**src/rtl/lfsr_period_display.sv**
```systemverilog
// Measures the repeat period of the lfsr4 output for the current mode, samples it
// periodically, and drives a 7-segment display with either the sample or the period.
module lfsr_period_display #(
   parameter int PRESCALE   = 1,
   parameter int MAX_PERIOD = 31,
   localparam int PW        = $clog2(MAX_PERIOD + 1)
) (
   input  logic          clk,
   input  logic          reset,
   input  logic [3:0]    lfsr,
   input  logic [2:0]    mod,
   input  logic          restart,
   input  logic          show_period,
   output logic [6:0]    seg,
   output logic          dp,
   output logic [PW-1:0] period,
   output logic          period_valid,
   output logic          timeout
);

   localparam int PSW = (PRESCALE > 1) ? $clog2(PRESCALE) : 1;

   localparam logic [2:0] ST_IDLE    = 3'd0;
   localparam logic [2:0] ST_ARM     = 3'd1;
   localparam logic [2:0] ST_MEASURE = 3'd2;
   localparam logic [2:0] ST_DONE    = 3'd3;
   localparam logic [2:0] ST_TIMEOUT = 3'd4;

   logic [2:0]    state_q, state_d;
   logic [3:0]    ref_q, ref_d;
   logic [PW-1:0] cnt_q, cnt_d;
   logic [PW-1:0] period_q, period_d;
   logic [3:0]    sample_q, sample_d;
   logic [PSW-1:0] presc_q, presc_d;
   logic [2:0]    mod_q;
   logic [6:0]    seg_q, seg_d;
   logic          dp_q, dp_d;
   logic          mod_chg;
   logic [7:0]    period_ext;

   function automatic logic [6:0] hex7(input logic [3:0] v);
      logic [6:0] s;
      case (v)
         4'h0: s = 7'h3F;
         4'h1: s = 7'h06;
         4'h2: s = 7'h5B;
         4'h3: s = 7'h4F;
         4'h4: s = 7'h66;
         4'h5: s = 7'h6D;
         4'h6: s = 7'h7D;
         4'h7: s = 7'h07;
         4'h8: s = 7'h7F;
         4'h9: s = 7'h6F;
         4'hA: s = 7'h77;
         4'hB: s = 7'h7C;
         4'hC: s = 7'h39;
         4'hD: s = 7'h5E;
         4'hE: s = 7'h79;
         default: s = 7'h71;
      endcase
      return s;
   endfunction

   assign mod_chg    = (mod != mod_q);
   assign period_ext = 8'(period_q);

   // Restart or a mode change aborts whatever is in progress and re-measures.
   always_comb begin
      state_d  = state_q;
      ref_d    = ref_q;
      cnt_d    = cnt_q;
      period_d = period_q;
      if (restart || mod_chg) begin
         state_d  = ST_IDLE;
         period_d = '0;
      end else begin
         case (state_q)
            ST_IDLE: begin
               state_d  = ST_ARM;
               period_d = '0;
            end
            ST_ARM: begin
               ref_d   = lfsr;
               cnt_d   = PW'(1);
               state_d = ST_MEASURE;
            end
            ST_MEASURE: begin
               if (lfsr == ref_q) begin
                  period_d = cnt_q;
                  state_d  = ST_DONE;
               end else if (cnt_q == PW'(MAX_PERIOD)) begin
                  period_d = '0;
                  state_d  = ST_TIMEOUT;
               end else begin
                  cnt_d = cnt_q + PW'(1);
               end
            end
            ST_DONE, ST_TIMEOUT: state_d = state_q;
            default: state_d = ST_IDLE;
         endcase
      end
   end

   always_comb begin
      presc_d  = presc_q;
      sample_d = sample_q;
      if (presc_q == PSW'(PRESCALE - 1)) begin
         presc_d  = '0;
         sample_d = lfsr;
      end else begin
         presc_d = presc_q + PSW'(1);
      end
   end

   // dp doubles as the "period >= 16" flag in DONE and the busy flag while measuring.
   always_comb begin
      seg_d = hex7(sample_q);
      dp_d  = 1'b0;
      if (show_period) begin
         case (state_q)
            ST_DONE: begin
               seg_d = hex7(period_ext[3:0]);
               dp_d  = |period_ext[7:4];
            end
            ST_TIMEOUT: begin
               seg_d = 7'h40;
               dp_d  = 1'b0;
            end
            default: begin
               seg_d = 7'h00;
               dp_d  = 1'b1;
            end
         endcase
      end
   end

   always_ff @(posedge clk or posedge reset) begin
      if (reset) begin
         state_q  <= ST_IDLE;
         ref_q    <= '0;
         cnt_q    <= '0;
         period_q <= '0;
         sample_q <= '0;
         presc_q  <= '0;
         mod_q    <= '0;
         seg_q    <= '0;
         dp_q     <= 1'b0;
      end else begin
         state_q  <= state_d;
         ref_q    <= ref_d;
         cnt_q    <= cnt_d;
         period_q <= period_d;
         sample_q <= sample_d;
         presc_q  <= presc_d;
         mod_q    <= mod;
         seg_q    <= seg_d;
         dp_q     <= dp_d;
      end
   end

   assign seg          = seg_q;
   assign dp           = dp_q;
   assign period       = period_q;
   assign period_valid = (state_q == ST_DONE);
   assign timeout      = (state_q == ST_TIMEOUT);

endmodule

```
**config.mk**
```make
export PLATFORM = ihp-sg13g2
export DESIGN_NAME = lfsr_period_display
export DESIGN_NICKNAME = d
export VERILOG_FILES = /design/src/rtl/lfsr_period_display.sv
export SDC_FILE = /design/constraint.sdc
export NUM_CORES = 1
export LEC_CHECK = 0
export BUFFER_PORTS_ARGS = -buffer_cell sg13g2_buf_2
export CAP_MARGIN = 5
export CORE_ASPECT_RATIO = 0.9
export CORE_MARGIN = 17
export CORE_UTILIZATION = 57
export CTS_CLUSTER_DIAMETER = 80
export CTS_CLUSTER_SIZE = 4
export DETAILED_ROUTE_END_ITERATION = 10
export HOLD_SLACK_MARGIN = 0.15
export PLACE_DENSITY = 0.84
export SETUP_SLACK_MARGIN = 0.2
export SLEW_MARGIN = 30
export SYNTH_ARGS = -nofsm -noshare
export SYNTH_HDL_FRONTEND = slang
export SYNTH_SLANG_ARGS = --single-unit
```
**constraint.sdc**
```tcl
create_clock -name clk -period 1.25 [get_ports clk]
set_input_delay 0.0625 -clock clk [delete_from_list [all_inputs] [get_ports clk]]
set_output_delay 0.0625 -clock clk [all_outputs]
set_load 0.01 [all_outputs]
```
==> run metrics, run 1 <==
status finished, final reports clean; tap cell count 0; DRT iter0 DRCs ~140; reg2reg setup slack 110 ps; Routed WL 5.61 mm; Slew @ Worst Pin 219 ps; Site Rows 18; DIE HEIGHT approximately 110 um; Worst Setup SP mod_q[0]; CP endpoint kind flop; Slew Limit Headroom 0.913; maximum vdd drop ~5200 uV; clock tree buffer depth 2; vias per inst about 6.3; Clock Skews 5.04 ps; crit-path max cell delay between 200 and 300 ps; Pre-antenna DRT Iters 4; Pwr Density roughly 550 mW/mm^2; FMAX 875 MHz; fin crit period 1140 ps; CTS Buf Count 9; total grt overflow 0; Remaining DRCs 0; GRT Overall Usage 0.0697; Ant. Diodes 0; I/O pin total 26; MaxCap Viol Count 0; Final Cell Area between 0.003 and 0.004 sq mm; CP Launch Type flop; worst endpoint required time 1350 ps; worst-path fanout max 3; count of input and output buffers 25; crit path DAT ~1200 ps; Syn Std Cell Area 0.00324 sq mm; max-fanout violation count 0; Final Hold Violating Endpoints 0; Synth-to-Final Area Change 19.5%; warnings from Yosys 1; P_leak roughly 120 nW; count of cell types in the netlist 29; Final setup violation count 0; worst setup path category flop to flop; worst min path class primary input to asynchronous set/reset pin; RSZ-0062 raised after global routing yes; setup TNS 0 ps; reg2reg end cnt_q[3]; first-pass GRT wire length about 9.3 mm; core footprint 0.00539 sq mm; Root Buffer buf_4; Pins Over Slew Limit 0; crit-path cells xor2_1, or4_1, or4_1, buf_4, nor4_2, nand2b_1; Post-Syn Instances ~200; TritonCTS Sinks 32; cells on worst reg2reg path 6; Max stage delay cell, worst path or4_1; register area share after synthesis 0.483; Initial Util 0.602; FF-to-FF Start mod_q[0]; Mapped Nets between 200 and 250; CTS clk-pin slew, worst paths 40 ps; #FFs+latches synth 32; initial antenna violation count 0; final net count around 270; cell mode on critical path or4_1; Cell Area, Placed roughly 0.0035 sq mm; Syn Area/Cell approximately 16 sq um; share of layout cells above drive strength 1 0.208; drt wl/cell ~22 um; vias in the first global route 1,578; HPWL after DPL 4.00 mm; Antenna Nets Post-Route 0; Clk Latency, worst-skew pair between 200 and 250 ps; die width between 100 and 150 um; Total Die Area 0.0120 sq mm; DR vias between 1.5k and 2k; H-tree depth 3; largest net degree at the start of global routing 9; CTS tree done; GPL Wtd Cong 0.474; fin crit share 0.915
[stage by stage]
step,util,hold WS [ps],power (mW),cells,setup slack [ps]
CTS,0.704,185,2.12,253,132
finish,0.719,172,2.12,259,107
global route,0.719,167,2.19,259,44.4
global placement,0.645,166,1.62,232,169
detailed placement,0.645,167,1.62,232,102
floorplan,-,94.7,1.57,204,154
[layer usage]
layer,track usage,part of all wire,routed length (um),up-vias
Metal2,0.177,0.51,2850,728
Metal3,0.110,0.44,2460,62
Metal1,-,-,-,840
Metal5,0,0.0050,28,-
Metal4,0,0.050,281,6
[state kept, by name, summed over array words and instances (netlist names)]
signal,count
mod_q,3
state_q,3
sample_q,4
ref_q,4
cnt_q,5
seg,7
dp,1
period,5
[cell usage after synthesis (all sizes together)]
| master | count | share of area |
|---|---|---|
| dfrbpq | 32 | 0.48 |
| o21ai | 32 | 0.089 |
| a21oi | 18 | 0.050 |
| nand2 | 15 | 0.034 |
| inv | 14 | 0.023 |
| buf | 12 | 0.032 |
| nand2b | 12 | 0.035 |
| and2 | 8 | 0.022 |
| nor3 | 8 | 0.025 |
| nor2 | 7 | 0.016 |
| mux2 | 6 | 0.034 |
| a21o | 5 | 0.020 |
| nand3 | 5 | 0.014 |
| a221oi | 4 | 0.018 |
| xnor2 | 4 | 0.018 |
| xor2 | 4 | 0.018 |
| and4 | 3 | 0.013 |
| nand4 | 3 | 0.010 |
| or2 | 3 | 0.0084 |
| and3 | 2 | 0.0078 |
| nand3b | 2 | 0.0078 |
| or4 | 2 | 0.0089 |
| a22oi | 1 | 0.0033 |
| nor2b | 1 | 0.0028 |
| nor4 | 1 | 0.0067 |
[worst max-delay path by stage]
stage                 to  slack, ps  cells past startpoint
6_report        cnt_q[3]        110                      6
5_1_grt         cnt_q[3]         40                      6
4_1_cts         cnt_q[0]        130                      5
3_5_place_dp   period[1]        100                      5
3_3_place_gp   period[1]        170                      5
2_1_floorplan   cnt_q[0]        150                      7
[placed cells by master (no fill, tap or decap), drive strengths merged]
| cell | instances |
|---|---|
| and4 | 3 |
| and2 | 8 |
| xor2 | 4 |
| a22oi | 1 |
| nand3b | 2 |
| or4 | 2 |
| dfrbpq | 32 |
| mux2 | 6 |
| a221oi | 4 |
| nor2b | 1 |
| nor4 | 1 |
| a21o | 5 |
| dlygate4sd3 | 8 |
| nor2 | 7 |
| o21ai | 32 |
| and3 | 2 |
| nand2 | 15 |
| or2 | 3 |
| nand3 | 5 |
| nor3 | 8 |
| nand2b | 12 |
| a21oi | 18 |
| nand4 | 3 |
| xnor2 | 4 |
| inv | 14 |
| buf | 59 |
[critical path: cells and delay by family, from the launching register on]
family	cells	cell delay, ps
and+or+nand+nor	4	660
DFF	1	170
buffers and inverters	1	100
xor gates and xnor gates	1	90
[repair_timing]
action | in CTS | in global routing
pin swaps | 6 | 7
hold buffers | 8 | 0
gates resized for setup | 2 | 13
endpoints found under the setup margin | 16 | 22
setup buffers | 4 | 6
hold endpoints to repair | 14 | 0
gates cloned | 0 | 0
[area by class of cell]
class                   count  area (sq um)
flip-flops and latches     32          1580
fillers                   250          1510
repair buffers             58           568
clock buffers               9           131
multi-input cells         146          1520
inverters                  14          79.8
[power breakdown]
group,switching [mW],total (mW),internal (mW)
logic,0.0844,0.169,0.0850
registers,0.0244,1.46,1.44
clock network,0.223,0.486,0.262
[cells by family (layout without fill, tap and decap cells)]
family,count (synthesis),in the layout,share of synthesized area
mux,6,6,0.0336
compound gates,60,60,0.181
buf+inv,26,81,0.0554
xor+xnor,8,8,0.0358
flops,32,32,0.483
simple gates,72,72,0.211
(Power assumes the default switching activity.)
==> run 2: changes to the inputs <==
--- a/config.mk
+++ b/config.mk
@@ -5,8 +5,8 @@
 export SDC_FILE = /design/constraint.sdc
 export NUM_CORES = 1
 export LEC_CHECK = 0
-export BUFFER_PORTS_ARGS = -buffer_cell sg13g2_buf_2
-export CAP_MARGIN = 5
+export BUFFER_PORTS_ARGS = -buffer_cell sg13g2_buf_4
+export CAP_MARGIN = 20
 export CORE_ASPECT_RATIO = 0.9
 export CORE_MARGIN = 17
 export CORE_UTILIZATION = 57
@@ -16,7 +16,7 @@
 export HOLD_SLACK_MARGIN = 0.15
 export PLACE_DENSITY = 0.84
 export SETUP_SLACK_MARGIN = 0.2
-export SLEW_MARGIN = 30
+export SLEW_MARGIN = 20
 export SYNTH_ARGS = -nofsm -noshare
 export SYNTH_HDL_FRONTEND = slang
 export SYNTH_SLANG_ARGS = --single-unit
==> run 2 against run 1 <==
Net effect:
- clock power decreased by 1%
- final area increased by 4.6%
- highest routed layer is now Metal4
- clock skew about the same
==> run metrics, run 2 (synthesis results as in run 1) <==
crit-path cells xor2_1, or4_1, or4_1, buf_2, a22oi_1, nand2b_1; die width roughly 110 um; CTS tree done; Total Die Area between 0.01 and 0.015 sq mm; Clk Latency, worst-skew pair roughly 220 ps; Antenna Nets Post-Route 0; tap cell count 0; Pwr Density around 530 mW/mm^2; count of input and output buffers 25; I/O pin total 26; total grt overflow 0; CTS Buf Count 9; crit-path max cell delay 250 ps; CTS clk-pin slew, worst paths approximately 40 ps; DR vias between 1.5k and 2k; vias per inst between 6 and 7; Sw Ratio 0.158; first-pass GRT wire length about 9.7 mm; MaxCap Viol Count 0; status finished, final reports clean; RSZ-0062 raised after global routing yes; Int Pwr between 1.5 and 2 mW; Root Buffer buf_4; Remaining DRCs 0; setup slack after layout 111 ps; HPWL after DPL between 4 and 5 mm; WL Metal2 roughly 3.2 mm; Site Rows 18; maximum vdd drop slightly below 7000 uV; commonest non-fill, non-tap cells in the layout buf_4 (35), o21ai_1 (32), dfrbpq_1 (28); cell mode on critical path or4_1; fin crit period around 1100 ps; Slew @ Worst Pin approximately 230 ps; final net count around 280; DRT iter0 DRCs between 200 and 250; Reg power frac 0.685; Final setup violation count 0; part of the power in combinational logic 0.090; worst min path class primary input to asynchronous set/reset pin; GPL Wtd Cong between 0.5 and 0.6; total power roughly 2.1 mW; GRT Overall Usage 0.0736; final std cells w/o fill between 200 and 300; share of layout cells above drive strength 1 0.208; CP endpoint kind flop; worst setup path category flop to flop; worst endpoint required time 1350 ps; Max stage delay cell, worst path or4_1; Final Hold Violating Endpoints 0; vias in the first global route between 1.5k and 2k; commonest non-fill, non-tap cell in the layout buf_4; Metal3 routed WL about 2.6 mm; max reg flops 7; P_leak roughly 110 nW; FMAX about 880 MHz; Ant. Diodes 0; Routed WL 6.30 mm; drt wl/cell between 20 and 25 um; Slew Limit Headroom 0.908; clock share of power 0.225; largest net degree at the start of global routing 9; H-tree depth 3; switching pwr roughly 340 uW; fin crit share 0.911; Pins Over Slew Limit 0; Placed Cells 234; max-fanout violation count 0; CP Launch Type flop; worst-path fanout max 4; Synth-to-Final Area Change 25.0%; setup TNS 0 ps; Place WS between 70 and 80 ps; crit path DAT about 1200 ps; Initial Util 0.602; initial antenna violation count 0; Metal4 WL post-DR ~470 um; TritonCTS Sinks 32; Pre-antenna DRT Iters 4; Clock Skews about 4.9 ps; core footprint 0.00539 sq mm; clock tree buffer depth 2; DIE HEIGHT 106 um
[run 2: changes by cell type in the layout (fill, tap and decap cells not counted), sizes merged]
cell / change
buf: +5
[run 2: power by group through the flow]
stage	Clock, mW	Combinational, mW	Sequential, mW
floorplan	0	0.0983	1.47
global placement	0	0.159	1.47
detailed placement	0	0.165	1.47
CTS	0.494	0.182	1.46
global route	0.537	0.207	1.47
finish	0.481	0.191	1.46
[run 2: stage by stage]
stage,utilization,hold slack [ps],cell area (sq um)
after global routing,0.753,155,4060
after CTS,0.726,157,3910
final,0.753,163,4060
after detailed placement,0.673,162,3630
after global placement,0.673,161,3630
after floorplan,-,94.7,3260
[run 2: path summary, 6_finish.rpt]
path                             from         end  slack [ps]  cells past startpoint
setup / recovery             mod_q[0]    cnt_q[3]         110                      6
hold / removal                  reset    ref_q[2]         160                      2
setup reg to reg             mod_q[0]    cnt_q[3]         110                      6
hold reg to reg            state_q[0]  state_q[2]         310                      1
max in group asynchronous       reset    mod_q[1]         780                      3
min in group clk               mod[1]    mod_q[1]         310                      2
[run 2: area by class of cell]
type                    instances  area [sq um]
flip-flops and latches         32          1570
multi-input cells             146          1530
inverters                      14          83.5
clock buffers                   9           131
repair buffers                 63           740
fillers                       246          1330
[run 2: what timing repair did]
item                       CTS  global route
gates resized for setup      2            17
pin swaps                    4             8
hold endpoints to repair    18             0
hold buffers                 8             0
setup endpoints to repair   15            20
setup buffers                2            11
[run 2: worst max-delay path: cells and delay by family, from the launching register on]
kind            cells  cell delay (ps)
flops               1              180
compound gates      1               90
simple gates        3              560
xor+xnor            1               90
buf+inv             1              110
[run 2: routing by layer]
layer / GRT usage / up-vias / part of all wire
Metal1: - / 857 / -
Metal2: 0.202 / 811 / 0.51
Metal3: 0.103 / 106 / 0.42
Metal4: 0.00160 / 0 / 0.075
Metal5: 0 / - / 0
==> run 3: changes to the inputs <==
--- a/config.mk
+++ b/config.mk
@@ -9,12 +9,12 @@
 export CAP_MARGIN = 20
 export CORE_ASPECT_RATIO = 0.9
 export CORE_MARGIN = 17
-export CORE_UTILIZATION = 57
+export CORE_UTILIZATION = 62
 export CTS_CLUSTER_DIAMETER = 80
 export CTS_CLUSTER_SIZE = 4
 export DETAILED_ROUTE_END_ITERATION = 10
 export HOLD_SLACK_MARGIN = 0.15
-export PLACE_DENSITY = 0.84
+export PLACE_DENSITY = 0.9
 export SETUP_SLACK_MARGIN = 0.2
 export SLEW_MARGIN = 20
 export SYNTH_ARGS = -nofsm -noshare
==> constraint.sdc (replaced) <==
create_clock -name clk -period 1.38 [get_ports clk]
set_input_delay 0.069 -clock clk [delete_from_list [all_inputs] [get_ports clk]]
set_output_delay 0.069 -clock clk [all_outputs]
set_load 0.01 [all_outputs]
==> run 3 against run 2 <==
Net effect:
- largest power group unchanged
- clock power shrank 7.9%
- sequential power shrank 9.6%
- count of clock-buffer cells in the layout is the same
- global-route usage grew 0.68 points
- via count shrank 3.9%
- first-iteration DRC count shrank 5.6%
- worst setup slack gained 32 ps
- sequential share of layout area grew 0.83 points
- hold slack gained 22 ps
- critical path depth grew 2
- largest cell class unchanged
- cell count shrank 4.2%
==> run metrics, run 3 (synthesis results as in run 1) <==
status finished, final reports clean; count of input and output buffers 25; MaxCap Viol Count 0; Total Die Area 0.0113 sq mm; Metal4 Use GR 0.00633; CTS clk-pin slew, worst paths 40 ps; RSZ-0062 raised after global routing yes; TritonCTS Sinks 32; Final setup violation count 0; H-tree depth 3; Pre-antenna DRT Iters 4; Synth-to-Final Area Change 22.1%; setup TNS 0 ps; Pwr Density between 400 and 500 mW/mm^2; vias per inst between 6 and 7; initial antenna violation count 0; max reg flops 7; Max stage delay cell, worst path dlygate4sd3_1; CTS Buf Count 9; GPL Wtd Cong between 0.4 and 0.5; HPWL after DPL ~4.6 mm; Final Cell Area around 0.0040 sq mm; GR Util Metal3 0.107; Antenna Nets Post-Route 0; fin crit share 0.896; final net count 266; crit path DAT 1330 ps; I/O pin total 26; DR vias 1,705; CP endpoint kind flop; Initial Util 0.666; FMAX between 800 and 900 MHz; maximum vdd drop around 3800 uV; crit-path max cell delay 350 ps; Remaining DRCs 0; Top Usage Layer GRT Metal2; worst endpoint required time 1470 ps; GRT Overall Usage 0.0804; die width between 100 and 150 um; fin util 0.813; vias in the first global route 1,634; first-pass GRT wire length 10.1 mm; P_leak between 80 and 90 nW; Clk Latency, worst-skew pair approximately 220 ps; DIE HEIGHT 103 um; fin crit period about 1200 ps; largest net degree at the start of global routing 9; total grt overflow 0; worst min path class primary input to flop; CTS tree done; Site Rows 17; Clock Skews around 4.2 ps; commonest non-fill, non-tap cells in the layout o21ai_1 (32), buf_4 (32), dfrbpq_1 (30); Root Buffer buf_4; Cell Area, Placed 0.00362 sq mm; Routed WL approximately 6.4 mm; share of layout cells above drive strength 1 0.190; Ant. Diodes 0; clock tree buffer depth 2; core footprint slightly below 0.005 sq mm; max-fanout violation count 0; CP Launch Type primary input; Pins Over Slew Limit 0; Slew @ Worst Pin about 240 ps; tap cell count 0; DRT iter0 DRCs around 200; drt wl/cell 25.3 um; final hold slack between 150 and 200 ps; worst-path fanout max 6; Metal2 Use GR 0.224; crit-path cells dlygate4sd3_1, buf_4, xnor2_1, nand4_1, buf_1, nor2_2, nand2_1, a21oi_1; worst setup path category primary input to flop; Slew Limit Headroom 0.905; Final Hold Violating Endpoints 0
[run 3: cell types whose count changed in the layout (fill, tap and decap cells not counted), sizes merged]
cell / previous run / this run
buf: 64 / 53
dlygate4sd2: 0 / 2
dlygate4sd3: 8 / 6
[run 3: stage by stage]
| step | setup WS (ps) | instances | total power [mW] |
|---|---|---|---|
| floorplan | 251 | 204 | 1.42 |
| global placement | 257 | 233 | 1.48 |
| detailed placement | 221 | 233 | 1.48 |
| CTS | 203 | 250 | 1.94 |
| global route | 92.9 | 253 | 2.01 |
| finish | 144 | 253 | 1.95 |
[run 3: routing by layer]
metal | up-vias | routed length [um] | part of all wire
Metal1 | 833 | - | -
Metal3 | 101 | 2460 | 0.39
Metal4 | 4 | 626 | 0.098
Metal2 | 767 | 3280 | 0.51
Metal5 | - | 30 | 0.0047
[run 3: layout make-up]
class | instances | area [sq um]
clock buffers | 9 | 131
fillers | 187 | 913
inverters | 14 | 76.2
multi-input cells | 146 | 1540
flip-flops and latches | 32 | 1570
repair buffers | 52 | 646
[run 3: critical path: cells and delay by family]
family	cells	cell delay, ps
buffers and inverters	3	590
AND/OR/NAND/NOR	3	470
XOR/XNOR	1	120
AO/OA/AOI/OAI	1	70
[run 3: report_power, final]
group / switching, mW / internal [mW]
combinational: 0.0869 / 0.0915
sequential: 0.0246 / 1.30
clock: 0.205 / 0.238
total: 0.317 / 1.63
[run 3: path summary, 6_finish.rpt]
kind                       slack [ps]  cells past startpoint          end       start
max                               140                      8    period[4]     lfsr[3]
min                               190                      2  sample_q[1]     lfsr[1]
max reg2reg                       240                      6    period[4]    ref_q[2]
min reg2reg                       330                      1   state_q[2]  state_q[0]
max in group asynchronous         870                      3    period[4]       reset
min in group asynchronous         200                      2     cnt_q[2]       reset
[run 3: what timing repair did]
| action | CTS | global route |
|---|---|---|
| gates resized for setup | 0 | 15 |
| hold endpoints to repair | 16 | 0 |
| hold buffers | 8 | 0 |
| setup buffers | 0 | 3 |
| endpoints found under the setup margin | 0 | 12 |
